$ cat src/rtl/fetch_stage_if.sv
// fetch_stage_if: bundle of the IF-stage signals.
//   master modport : the surroundings (hazard unit, EX redirect, instruction
//                    memory) that drive stall/branch/inst and observe outputs.
//   slave modport  : the fetch stage itself.
// Signals:
//   stall, branch_taken, branch_target[31:0], inst[31:0]   -> into the stage
//   pc[31:0], id_pc[31:0], id_pc4[31:0], id_inst[31:0],
//   id_valid, misaligned_err, fetch_count[31:0]            <- out of the stage
interface fetch_stage_if;
  logic        stall;
  logic        branch_taken;
  logic [31:0] branch_target;
  logic [31:0] inst;
  logic [31:0] pc;
  logic [31:0] id_pc;
  logic [31:0] id_pc4;
  logic [31:0] id_inst;
  logic        id_valid;
  logic        misaligned_err;
  logic [31:0] fetch_count;

  modport master (
    output stall, branch_taken, branch_target, inst,
    input  pc, id_pc, id_pc4, id_inst, id_valid, misaligned_err, fetch_count
  );

  modport slave (
    input  stall, branch_taken, branch_target, inst,
    output pc, id_pc, id_pc4, id_inst, id_valid, misaligned_err, fetch_count
  );
endinterface

$ cat src/rtl/fetch_stage.sv
// fetch_stage: instruction-fetch stage of the RISC-V pipeline.
// Owns the program counter, presents it to instruction memory (which answers
// combinationally with inst), and captures {pc, inst} into the IF/ID register.
// Ports:
//   clk   : rising-edge clock
//   rst_n : asynchronous active-low reset
//   bus   : fetch_stage_if.slave (stall, redirect, inst in; pc and IF/ID out)
// Update priority on each edge: redirect > stall > sequential fetch.
module fetch_stage #(
  parameter logic [31:0] RESET_PC = 32'h0000_0000,
  parameter logic [31:0] NOP_INST = 32'h0000_0013
) (
  input  logic        clk,
  input  logic        rst_n,
  fetch_stage_if.slave bus
);

  logic [31:0] pc_reg;
  logic [31:0] id_pc_reg;
  logic [31:0] id_pc4_reg;
  logic [31:0] id_inst_reg;
  logic        id_valid_reg;
  logic        misaligned_err_reg;
  logic [31:0] fetch_count_reg;

  logic [31:0] pc_plus4;
  assign pc_plus4 = pc_reg + 32'd4;

  always_ff @(posedge clk or negedge rst_n) begin
    if (!rst_n) begin
      pc_reg             <= RESET_PC;
      id_pc_reg          <= 32'd0;
      id_pc4_reg         <= 32'd0;
      id_inst_reg        <= NOP_INST;
      id_valid_reg       <= 1'b0;
      misaligned_err_reg <= 1'b0;
      fetch_count_reg    <= 32'd0;
    end else begin
      // Error flag is a pulse: cleared on every edge unless re-raised below.
      misaligned_err_reg <= 1'b0;
      if (bus.branch_taken) begin
        // Low address bits are dropped so pc stays word aligned; the
        // wrong-path instruction currently in IF is squashed to a bubble.
        pc_reg             <= {bus.branch_target[31:2], 2'b00};
        id_pc_reg          <= 32'd0;
        id_pc4_reg         <= 32'd0;
        id_inst_reg        <= NOP_INST;
        id_valid_reg       <= 1'b0;
        misaligned_err_reg <= (bus.branch_target[1:0] != 2'b00);
      end else if (!bus.stall) begin
        pc_reg          <= pc_plus4;
        id_pc_reg       <= pc_reg;
        id_pc4_reg      <= pc_plus4;
        id_inst_reg     <= bus.inst;
        id_valid_reg    <= 1'b1;
        fetch_count_reg <= fetch_count_reg + 32'd1;
      end
    end
  end

  assign bus.pc             = pc_reg;
  assign bus.id_pc          = id_pc_reg;
  assign bus.id_pc4         = id_pc4_reg;
  assign bus.id_inst        = id_inst_reg;
  assign bus.id_valid       = id_valid_reg;
  assign bus.misaligned_err = misaligned_err_reg;
  assign bus.fetch_count    = fetch_count_reg;

endmodule

$ cat src/flat_wrapper.sv
// flat-port wrapper written by rule: the top's interface ports become plain ports
module fetch_stage_flat 
#(
  parameter logic [31:0] RESET_PC = 32'h0000_0000,
  parameter logic [31:0] NOP_INST = 32'h0000_0013
)
  (clk, rst_n, bus_stall, bus_branch_taken, bus_branch_target, bus_inst, bus_pc, bus_id_pc, bus_id_pc4, bus_id_inst, bus_id_valid, bus_misaligned_err, bus_fetch_count);
  fetch_stage_if bus_i ();
  input  logic clk;
  input  logic rst_n;
  input wire logic [$bits(bus_i.stall)-1:0] bus_stall;
  input wire logic [$bits(bus_i.branch_taken)-1:0] bus_branch_taken;
  input wire logic [$bits(bus_i.branch_target)-1:0] bus_branch_target;
  input wire logic [$bits(bus_i.inst)-1:0] bus_inst;
  output wire logic [$bits(bus_i.pc)-1:0] bus_pc;
  output wire logic [$bits(bus_i.id_pc)-1:0] bus_id_pc;
  output wire logic [$bits(bus_i.id_pc4)-1:0] bus_id_pc4;
  output wire logic [$bits(bus_i.id_inst)-1:0] bus_id_inst;
  output wire logic [$bits(bus_i.id_valid)-1:0] bus_id_valid;
  output wire logic [$bits(bus_i.misaligned_err)-1:0] bus_misaligned_err;
  output wire logic [$bits(bus_i.fetch_count)-1:0] bus_fetch_count;
  assign bus_i.stall = bus_stall;
  assign bus_i.branch_taken = bus_branch_taken;
  assign bus_i.branch_target = bus_branch_target;
  assign bus_i.inst = bus_inst;
  assign bus_pc = bus_i.pc;
  assign bus_id_pc = bus_i.id_pc;
  assign bus_id_pc4 = bus_i.id_pc4;
  assign bus_id_inst = bus_i.id_inst;
  assign bus_id_valid = bus_i.id_valid;
  assign bus_misaligned_err = bus_i.misaligned_err;
  assign bus_fetch_count = bus_i.fetch_count;
  fetch_stage #(.RESET_PC(RESET_PC), .NOP_INST(NOP_INST)) u_core (.clk(clk), .rst_n(rst_n), .bus(bus_i));
endmodule
$ cat config.mk
export PLATFORM = ihp-sg13g2
export DESIGN_NAME = fetch_stage_flat
export DESIGN_NICKNAME = d
export VERILOG_FILES = /design/src/rtl/fetch_stage_if.sv /design/src/rtl/fetch_stage.sv /design/src/flat_wrapper.sv
export SDC_FILE = /design/constraint.sdc
export NUM_CORES = 1
export LEC_CHECK = 0
export BUFFER_PORTS_ARGS = -buffer_cell sg13g2_buf_2
export CORE_UTILIZATION = 49
export CTS_BUF_LIST = sg13g2_buf_16
export CTS_CLUSTER_DIAMETER = 40
export CTS_CLUSTER_SIZE = 8
export DETAILED_ROUTE_END_ITERATION = 7
export PLACE_DENSITY_LB_ADDON = 0.3
export SYNTH_ARGS = -nofsm -noshare
export SYNTH_HDL_FRONTEND = slang
export SYNTH_SLANG_ARGS = --single-unit
$ cat constraint.sdc
create_clock -name clk -period 1.2 [get_ports clk]
set_input_delay 0.06 -clock clk [delete_from_list [all_inputs] [get_ports clk]]
set_output_delay 0.06 -clock clk [all_outputs]
set_load 0.02 [all_outputs]
# --- Word level (Yosys, flattened, before mapping) ---
# Cells that the tools add are included.
classes:
  add_sub_neg: 2
  multipliers: 0
  div: 0
  order_cmp: 0
  n_eq_ne: 1
  n_shift: 0
  n_mux: 10
  n_bitwise: 2
  reduce_logical: 2
ops:
  columns: ["op", "n"]
  rows:
  - ["2-to-1 mux 32 bit", 7]
  - ["adder 32 x 1 -> 32 bit (second input constant)", 1]
  - ["adder 32 x 3 -> 32 bit (second input constant)", 1]
  - ["2-to-1 mux 1 bit", 3]
  - ["inequality test 2 x 1 -> 1 bit (second input constant)", 1]
  - ["NOT 1 bit", 2]
  - ["AND reduction 2 bit", 1]
  - ["nonzero test 2 bit", 1]
totals:
  register_bits: 162
  latchBits: 0
  ram_bits: 0
  mem_bits_ro: 0
  output_inout_bits: 162
  word_cells: 24
  n_memories: 0

# --- Depth between registers and ports, before layout ---
# Gate-level depths: netlist (run 1).
logic_depth:
  ltp_word: 3
  depth_mapped: 8
  mapped_depth_nobuf: 4

# --- Worst setup path after synthesis (run 1) ---
# No wires, ideal clock.
synth_path:
  kind: "register to register"
  startpoint: "reg u_core.pc_reg[8] (netlist: u_core.bus.pc[8])"
  endpoint: "reg u_core.pc_reg[22] (netlist: u_core.bus.pc[22])"
  setup_time_ns: 0.132
  arrival_time_ns: 1.111
  setup_slack_ns: -0.043
  stages_incl_launch_ff: 8
  synth_period_minus_slack_ns: 1.243
  cell_sequence: "dfrbpq_1 -> buf_2 -> nand3_1 -> or4_1 -> buf_4 -> buf_4 -> o21ai_1 -> nand4_1"
synth_via:
  elab_chain_len: 3
synth_lines:
  columns: ["element", "line_no", "rtl"]
  rows:
  - ["start: declaration", "fetch_stage.sv:18", "logic [31:0] pc_reg;"]
  - ["start signal: assignment", "fetch_stage.sv:44", "pc_reg <= {bus.branch_target[31:2], 2'b00};"]
  - ["start signal: assignment", "fetch_stage.sv:51", "pc_reg <= pc_plus4;"]
  - ["adder 32 x 3 -> 32 bit", "fetch_stage.sv:27", "assign pc_plus4 = pc_reg + 32'd4;"]
  - ["2-to-1 mux 32 bit", "fetch_stage.sv:50", "end else if (!bus.stall) begin"]
  - ["2-to-1 mux 32 bit", "fetch_stage.sv:41", "if (bus.branch_taken) begin"]
# Every way passes these cells. The select of a mux whose other input is x is not followed.
# A chain may end at the register's enable or synchronous reset.

# --- Worst setup path after layout (run 1) ---
layout_path:
  startpoint: "reg u_core.fetch_count_reg[4] (netlist: u_core.bus.fetch_count[4])"
  endpoint: "reg u_core.fetch_count_reg[29] (netlist: u_core.bus.fetch_count[29])"
layout_via:
  elab_chain_len: 1
layout_lines:
  columns: ["element", "line_no", "rtl"]
  rows:
  - ["start: declaration", "fetch_stage.sv:24", "logic [31:0] fetch_count_reg;"]
  - ["start signal: assignment", "fetch_stage.sv:56", "fetch_count_reg <= fetch_count_reg + 32'd1;"]
  - ["adder 32 x 1 -> 32 bit", "fetch_stage.sv:56", null]
# Every way passes these cells.

==> impl_metrics.tcl, run 1 <==
set metrics [dict create \
    status "finished, violations left" \
    failed_checks "fanout limit, setup timing" \
    drv_fanout 1 \
    peakVddDrop_uv 18800 \
    synth_top_area_cell "dfrbpq_1" \
    fin_util_pct 73.1 \
    cap_violations 0 \
    rr_worst_depth 6 \
    nWellTaps 0 \
    power.density_mw_per_mm2 829 \
    antenna_found_initial 0 \
    reg2reg_to "u_core.bus.fetch_count[29]" \
    synth_comb_area_leader "simple AND/OR/NAND/NOR gates" \
    drtAntennaViolNets 0 \
    track_usage_pct 12.4 \
    first_pass_iters 5 \
    crit_arrival_ns 1.40 \
    route.detailed.drc 0 \
    fin_worst_skew_ns 0.0146 \
    end_kind "flip-flop" \
    avgSynthCellArea_sq_um 16.2 \
    fp.dieH_um 207 \
    holdPathStages 3 \
    rows 45 \
    p_int_mw 14.3 \
    gp_congestion 0.533 \
    synth.area.mux_share_pct 0 \
    synth_warnings 1 \
    finalWorstSetupSlack_ns -0.0653 \
    synth_top_area_share_pct 52.9 \
    wl_um 41200 \
    n_fill_cell 1254 \
    path_class "reg2reg" \
    preCtsSetupSlack_ns -0.0199 \
    n_antenna_cell 0 \
    numClockSinks 157 \
    top_level_ports 230 \
    cp.required_ns 1.33 \
    power.share.combinational_pct 10.7 \
    seq_area_frac_synth_pct 52.9 \
    drive_gt1_share_pct 26.8 \
    ys_types 29 \
    path_clk_slew_ns 0.02 \
    synth_area_leaders "dfrbpq_1, nand2_1, a21oi_1" \
    wl_per_cell_um 30.0 \
    synthCells 898 \
    final_cell_mix "buf_2, buf_1, nand2_1" \
    vias_per_cell 6.21 \
    p_sw_mw 3.43 \
    clockPowerShare_pct 45.5 \
    synth_compound_area_share_pct 9.77 \
    cts_tree "done" \
    clock.fmax_ghz 0.790 \
    syn_to_final_growth_pct 46.8 \
    seq_power_share_pct 43.8 \
    grt_pass1_wl_um 60800 \
    period_needed_ns 1.27 \
    rsz0062_at_grt "yes" \
    grt_max_degree 17 \
    grt_overflow 0 \
    die_x_um 207 \
    cts_buffers 49 \
    slew_violations 0 \
    r2r_start "u_core.bus.fetch_count[4]" \
    clk_latency_ns 0.29 \
    period_share_pct 105 \
    via_count 8529 \
    grt_pass1_vias 8346 \
    syn_area_sq_mm 0.0145 \
    p_sw_share_pct 19.4 \
    dpl_cell_area_sq_mm 0.0176 \
    crit_slowest_cell "xor2_1" \
    cts-root-buf "buf_16" \
    synth-seq-cells 157 \
    worst_pin_slew_ns 0.275 \
    hp-class "in2reg" \
    num-nets-final 1439 \
    leakagePower_nw 685 \
    fin_area_sq_mm 0.0214 \
    final_common_cell "buf_2" \
    hold_viol_final 0 \
    dp_hpwl_um 28800 \
    drtIter0Drc 590 \
    rrSetupSlack_ns -0.07 \
    core_area_sq_mm 0.0292 \
    setup_tns_ns -0.0653 \
    die_area_sq_mm 0.0430 \
    cp-start-kind "flip-flop" \
    crit_fanout 7 \
    synth-simple-area-share_pct 26.1 \
    port_buffers 227 \
    relSlewSlack_pct 89.0 \
    setup_viol 1 \
    synth-xor-area-share_pct 5.09 \
    initial_core_util_pct 49.8 \
    holdCritStartpoint "bus_branch_target[30]" \
    cp_cell_sequence "and3_1, nand4_1, buf_4, buf_8, nor4_2, xor2_1" \
    hold_end "u_core.bus.pc[30]" \
    h-tree-depth 5 \
    crit_path_max_incr_delay_ns 0.21 \
    p_total_mw 17.7 \
    clk_path_buf_depth 3 \
]
## stage by stage
step	cells	hold WS [ns]
after floorplan	899	0.157
after global placement	1238	0.236
after detailed placement	1238	0.234
after CTS	1353	0.00701
after global routing	1374	0.0114
final	1374	0.0210
## cell type report
cell class	instances	area (sq um)	share of cell area, %
sequential	157	7700	36.1
multi-input combinational	629	6150	28.8
tie	2	14.5	0.0680
clock buffer	49	2220	10.4
timing repair buffer	515	5150	24.1
clock inverter	5	27.2	0.127
inverter	17	92.5	0.433
## metal layers
layer	GRT usage, %	share of wire [%]	wire length (um)
Metal2	31.0	51	21000
Metal5	0	0.17	68
Metal3	18.9	43	17900
Metal4	0.963	5.4	2240
## cell usage after synthesis, drive strengths merged
cell type and number:
and2 17, buf 94, and4 13, nor2b 18, nor2 44, a21oi 85, or2 12, nand2 157
tielo 1, nand4 25, nor3 35, nand3 54, dfrbpq 157, a22oi 17, nand2b 2, a221oi 1
a21o 4, xnor2 33, nand3b 1, nor4 39, xor2 18, or4 6, o21ai 44, inv 17
and3 4
## how the worst max path moves through the flow
stage                               from                    endpoint  slack [ns]  depth (start not counted)
2_1_floorplan           u_core.bus.pc[2]       u_core.bus.id_pc4[24]       0.005                          7
3_3_place_gp            u_core.bus.pc[2]       u_core.bus.id_pc4[26]       0.001                          6
3_5_place_dp            u_core.bus.pc[9]       u_core.bus.id_pc4[21]       -0.02                          7
4_1_cts                 u_core.bus.pc[3]       u_core.bus.id_pc4[23]       0.004                          5
5_1_grt        u_core.bus.fetch_count[6]  u_core.bus.fetch_count[29]       -0.07                          6
6_report       u_core.bus.fetch_count[4]  u_core.bus.fetch_count[29]       -0.07                          6
## cell families (layout without fill, tap and decap cells)
kind of cell / Yosys count / after routing
xor gates and xnor gates: 51 / 51
AOI/OAI and AO/OA: 151 / 151
other: 1 / 2
DFF: 157 / 157
buffers and inverters: 111 / 586
and+or+nand+nor: 427 / 427
## what timing repair did
action	4_1_cts	5_1_grt
setup buffers	0	21
endpoints found under the setup margin	4	49
gates resized for setup	4	50
hold buffers	61	0
hold endpoints to repair	60	0
pin swaps	0	34
cloned	0	0
## power groups by stage
stage	sequential (mW)	clock, mW	combinational, mW
5_1_grt	7.78	8.31	2.05
6_report	7.75	8.06	1.89
4_1_cts	7.74	8.06	1.85
2_1_floorplan	8.01	0	0.667
3_5_place_dp	7.79	0	1.70
3_3_place_gp	7.78	0	1.68
## critical path, delay by kind of cell, from the launching register on
family / cells / cell delay [ns]
DFF: 1 / 0.20
buffers and inverters: 2 / 0.21
and+or+nand+nor: 3 / 0.49
xor gates and xnor gates: 1 / 0.21
(Power assumes the default switching activity.)
==> inputs of run 2 (changes only) <==
--- a/config.mk
+++ b/config.mk
@@ -5,8 +5,9 @@
 export SDC_FILE = /design/constraint.sdc
 export NUM_CORES = 1
 export LEC_CHECK = 0
+export ABC_AREA = 1
 export BUFFER_PORTS_ARGS = -buffer_cell sg13g2_buf_2
-export CORE_UTILIZATION = 49
+export CORE_UTILIZATION = 47
 export CTS_BUF_LIST = sg13g2_buf_16
 export CTS_CLUSTER_DIAMETER = 40
 export CTS_CLUSTER_SIZE = 8
==> impl_metrics.tcl, run 2 <==
set metrics [dict create \
    slew_violations 0 \
    fin_util_pct 75.4 \
    period_share_pct 173 \
    synth_top_area_share_pct 63.3 \
    dp_hpwl_um 22300 \
    place_inst 1078 \
    synth_top_area_cell "dfrbpq_1" \
    status "finished, violations left" \
    finalWorstSetupSlack_ns -0.872 \
    core_area_sq_mm 0.0255 \
    synth_commonest_cells "nand2_1, dfrbpq_1, inv_1, o21ai_1, nand3_1" \
    hp-class "in2reg" \
    numClockSinks 157 \
    rsz0062_at_grt "yes" \
    p_total_mw 17.3 \
    end_kind "flip-flop" \
    period_needed_ns 2.07 \
    first_pass_iters 4 \
    gp_congestion 0.551 \
    die_area_sq_mm 0.0383 \
    grt_max_degree 17 \
    seq_area_frac_synth_pct 63.3 \
    setup_tns_ns -29.93 \
    failed_checks "fanout limit, setup timing" \
    cap_violations 0 \
    via_count 6511 \
    path_class "reg2reg" \
    route.detailed.drc 0 \
    ys_types 21 \
    synth_most_common_cell "nand2_1" \
    grt_pass1_vias 6837 \
    synth_area_leaders "dfrbpq_1, nand2_1, o21ai_1" \
    cts-root-buf "buf_16" \
    fin_worst_skew_ns 0.00614 \
    final_common_cell "buf_2" \
    power.density_mw_per_mm2 900 \
    dpl_cell_area_sq_mm 0.0155 \
    num-nets-final 1286 \
    fin_area_sq_mm 0.0192 \
    n_antenna_cell 0 \
    syn_to_final_growth_pct 58.0 \
    wl_um 32100 \
    cp-start-kind "flip-flop" \
    cts_buffers 49 \
    fp.dieH_um 196 \
    worst_pin_slew_ns 0.219 \
    ff_latch_area_sq_mm 0.00771 \
    hold_viol_final 0 \
    synth_warnings 1 \
    antenna_found_initial 0 \
    holdWs_ns 0.134 \
    track_usage_pct 11.1 \
    leakagePower_nw 595 \
    final-instance-count-excl-fill 1223 \
    top_level_ports 230 \
    setup_viol 58 \
    n_fill_cell 989 \
    avgSynthCellArea_sq_um 17.0 \
    drive_gt1_share_pct 33.4 \
    synthCells 716 \
    grt_pass1_wl_um 48500 \
    cp.required_ns 1.35 \
    synthFlopType "dfrbpq_1" \
    peakVddDrop_uv 70200 \
    synth-seq-cells 157 \
    relSlewSlack_pct 91.3 \
    crit_fanout 4 \
    cts_tree "done" \
    syn_area_sq_mm 0.0121 \
    grt_overflow 0 \
    rows 42 \
    path_clk_slew_ns 0.02 \
    drtIter0Drc 291 \
    crit_arrival_ns 2.22 \
    h-tree-depth 5 \
    clk_latency_ns 0.28 \
    port_buffers 227 \
    clock.fmax_ghz 0.483 \
    initial_core_util_pct 47.7 \
    clk_path_buf_depth 3 \
    nWellTaps 0 \
    multi_input_area_sq_mm 0.00374 \
    wl_per_cell_um 26.2 \
    drv_fanout 1 \
    vias_per_cell 5.32 \
    drtAntennaViolNets 0 \
    die_x_um 196 \
    preCtsSetupSlack_ns -1.00 \
    final_cell_mix "buf_2, dfrbpq_1, buf_1" \
]
-- run 2: cell count changes in the layout (fill, tap and decap cells not counted), moves of 15 or more --
cell / previous run / this run
nor4_1: 20 / 0
nand4_1: 25 / 10
nor3_1: 32 / 0
nand2_2: 0 / 26
o21ai_1: 44 / 97
nand2_1: 157 / 136
nor2_1: 44 / 6
xnor2_1: 33 / 13
a21oi_1: 85 / 13
and2_1: 17 / 0
nor4_2: 19 / 0
buf_1: 166 / 137
inv_1: 22 / 113
-- run 2: power breakdown --
part           internal (mW)  switching, mW
Combinational          0.662          0.886
Clock                   5.92           2.09
Sequential              7.57          0.149
-- run 2: per-layer routing --
layer	track usage [%]	share of wire (%)	wire, um
Metal2	29.2	55	17600
Metal3	16.3	41	13200
Metal4	0.417	3.9	1260
Metal5	0	0.053	17
-- run 2: worst paths after layout --
kind / startpoint / end / slack [ns] / cells after the start
hold reg to reg: u_core.bus.fetch_count[28] / u_core.bus.fetch_count[28] / 0.29 / 1
hold / removal: bus_stall / u_core.bus.fetch_count[1] / 0.13 / 5
setup / recovery: u_core.bus.pc[3] / u_core.bus.pc[29] / -0.87 / 14
min in group asynchronous: rst_n / u_core.bus.fetch_count[31] / 0.40 / 2
setup reg to reg: u_core.bus.pc[3] / u_core.bus.pc[29] / -0.87 / 14
max in group asynchronous: rst_n / u_core.bus.fetch_count[4] / 0.36 / 4
-- run 2: area by class of cell --
cell class | instances | area share (%)
tie cells | 2 | 0.0756
clock inverters | 7 | 0.198
repair buffers | 482 | 24.9
clock buffers | 49 | 11.6
flip-flops and latches | 157 | 40.2
inverters | 121 | 3.59
multi-input cells | 405 | 19.5
-- run 2: worst max-delay path: stages (launching register included) --
cell	delay [ns]
dfrbpq_2	0.18
nand2_2	0.06
nor3_2	0.11
nand4_1	0.17
nor3_2	0.13
nand4_1	0.19
nor3_2	0.12
nand4_1	0.18
nor3_2	0.13
nand4_1	0.17
nor3_2	0.16
buf_2	0.13
a21oi_2	0.06
o21ai_1	0.06
nand3_1	0.09
-- run 2: cell families (layout without fill, tap and decap cells) --
| logic type | Yosys count | in the layout | share of synthesized area [%] |
|---|---|---|---|
| AOI/OAI and AO/OA | 117 | 117 | 8.81 |
| xor gates and xnor gates | 22 | 22 | 2.63 |
| buffers and inverters | 153 | 659 | 7.39 |
| DFF | 157 | 157 | 63.3 |
| other | 1 | 2 | 0.0597 |
| and+or+nand+nor | 266 | 266 | 17.8 |
-- run 2: repair_timing --
item	4_1_cts	5_1_grt
setup buffers	35	15
hold buffers	65	0
gates resized for setup	28	36
endpoints found under the setup margin	60	72
cloned	0	0
pin swaps	11	23
endpoints found under the hold margin	64	0
==> inputs of run 3 (changes only) <==
--- a/config.mk
+++ b/config.mk
@@ -5,10 +5,9 @@
 export SDC_FILE = /design/constraint.sdc
 export NUM_CORES = 1
 export LEC_CHECK = 0
-export ABC_AREA = 1
 export BUFFER_PORTS_ARGS = -buffer_cell sg13g2_buf_2
-export CORE_UTILIZATION = 47
-export CTS_BUF_LIST = sg13g2_buf_16
+export CORE_UTILIZATION = 50
+export CTS_BUF_LIST = sg13g2_buf_8
 export CTS_CLUSTER_DIAMETER = 40
 export CTS_CLUSTER_SIZE = 8
 export DETAILED_ROUTE_END_ITERATION = 7
==> impl_metrics.tcl, run 3 (synthesized netlist as in run 1, its figures left out) <==
set metrics [dict create \
    finalWorstSetupSlack_ns -0.0438 \
    dpl_cell_area_sq_mm 0.0175 \
    grtUsagemetal4_pct 0.389 \
    setup_viol 5 \
    die_area_sq_mm 0.0422 \
    rr_worst_depth 6 \
    via_count 8491 \
    grt_pass1_vias 8360 \
    cp.buffers_inverters 2 \
    busiest_layer "Metal2" \
    antenna_found_initial 0 \
    peakVddDrop_uv 12900 \
    failed_checks "fanout limit, setup timing" \
    crit_fanout 6 \
    cap_violations 0 \
    clk_latency_ns 0.31 \
    wl_per_cell_um 29.9 \
    leakagePower_nw 665 \
    grt_pass1_wl_um 59600 \
    track_usage_pct 12.3 \
    cts-root-buf "buf_8" \
    wl_metal2_um 20700 \
    period_needed_ns 1.24 \
    rrSetupSlack_ns -0.04 \
    top_level_ports 230 \
    fin_area_sq_mm 0.0203 \
    worst_pin_slew_ns 0.243 \
    rows 44 \
    vias_per_cell 6.17 \
    h-tree-depth 5 \
    cpLargestDelayFamily "simple AND/OR/NAND/NOR gates" \
    cp-start-kind "flip-flop" \
    dr_wl_metal3_um 18200 \
    drtAntennaViolNets 0 \
    initial_core_util_pct 51.5 \
    fin_worst_skew_ns 0.00910 \
    crit_slowest_cell "and4_1" \
    drtIter0Drc 637 \
    fin_util_pct 72.0 \
    wl_metal4_um 2210 \
    hp-class "in2async" \
    wl_um 41200 \
    r2r_start "u_core.bus.fetch_count[16]" \
    nWellTaps 0 \
    crit_arrival_ns 1.41 \
    grt_overflow 0 \
    place_inst 1236 \
    die_x_um 206 \
    route.detailed.drc 0 \
    rsz0062_at_grt "yes" \
    core_area_sq_mm 0.0283 \
    reg2reg_to "u_core.bus.fetch_count[23]" \
    hold_viol_final 0 \
    path_class "reg2reg" \
    setup_tns_ns -0.0949 \
    final-instance-count-excl-fill 1376 \
    gp_congestion 0.544 \
    cp.required_ns 1.37 \
    cts_tree "done" \
    final_common_cell "buf_2" \
    cp_cell_sequence "and4_1, buf_8, nand3_1, buf_2, nor4_2, xor2_1" \
    num-nets-final 1441 \
    end_kind "flip-flop" \
    cts_buffers 49 \
    n_antenna_cell 0 \
    drv_fanout 1 \
    port_buffers 227 \
    crit_path_max_incr_delay_ns 0.22 \
    clk_path_buf_depth 3 \
    dp_hpwl_um 28900 \
    power.density_mw_per_mm2 701 \
    clock.fmax_ghz 0.804 \
    final_cell_mix "buf_2, buf_1, nand2_1" \
    syn_to_final_growth_pct 39.9 \
    fp.dieH_um 206 \
    drive_gt1_share_pct 27.0 \
    status "finished, violations left" \
    period_share_pct 104 \
    p_total_mw 14.3 \
    slew_violations 0 \
    use_metal2_pct 30.3 \
    first_pass_iters 5 \
    path_clk_slew_ns 0.02 \
    relSlewSlack_pct 90.3 \
    grt_max_degree 17 \
    use_metal3_pct 19.5 \
    numClockSinks 157 \
]
## run 3: how the worst max path moves through the flow
stage,start,endpoint,slack (ns),cells past startpoint
2_1_floorplan,u_core.bus.pc[2],u_core.bus.id_pc4[24],0.005,7
3_3_place_gp,u_core.bus.pc[2],u_core.bus.id_pc4[16],0.007,6
3_5_place_dp,u_core.bus.pc[2],u_core.bus.id_pc4[22],-0.04,6
4_1_cts,u_core.bus.pc[2],u_core.bus.id_pc4[25],-0.002,6
5_1_grt,u_core.bus.fetch_count[15],u_core.bus.fetch_count[23],-0.09,6
6_report,u_core.bus.fetch_count[16],u_core.bus.fetch_count[23],-0.04,6
## run 3: cell type report
class | instances | area [sq um]
Tie cell | 2 | 14.5
Fill cell | 1219 | 7920
Sequential cell | 157 | 7700
Clock buffer | 49 | 1160
Clock inverter | 5 | 27.2
Inverter | 17 | 92.5
Timing Repair Buffer | 517 | 5170
Multi-Input combinational cell | 629 | 6180
## run 3: routing by layer
| layer | share of wire, % | up-vias |
|---|---|---|
| Metal3 | 44 | 317 |
| Metal1 | - | 4179 |
| Metal2 | 50 | 3990 |
| Metal4 | 5.4 | 5 |
| Metal5 | 0.083 | - |
## run 3: power breakdown
group          total (mW)  switching, mW  internal [mW]
combinational        1.88           1.10          0.783
sequential           7.74          0.178           7.56
clock                4.64           1.64           3.00
## run 3: timing repair
action / 4_1_cts / 5_1_grt
gates resized for setup: 7 / 49
cloned: 0 / 0
setup buffers: 1 / 20
endpoints found under the hold margin: 65 / 0
hold buffers: 65 / 0
setup endpoints to repair: 18 / 51
pin swaps: 2 / 28
## run 3: metrics by stage
| step | hold WS (ns) | worst slack (ns) |
|---|---|---|
| after floorplan | 0.157 | 0.00450 |
| after global placement | 0.232 | 0.00706 |
| after detailed placement | 0.234 | -0.0416 |
| after CTS | 0.0441 | -0.00205 |
| after global routing | 0.0464 | -0.0903 |
| final | 0.0650 | -0.0438 |
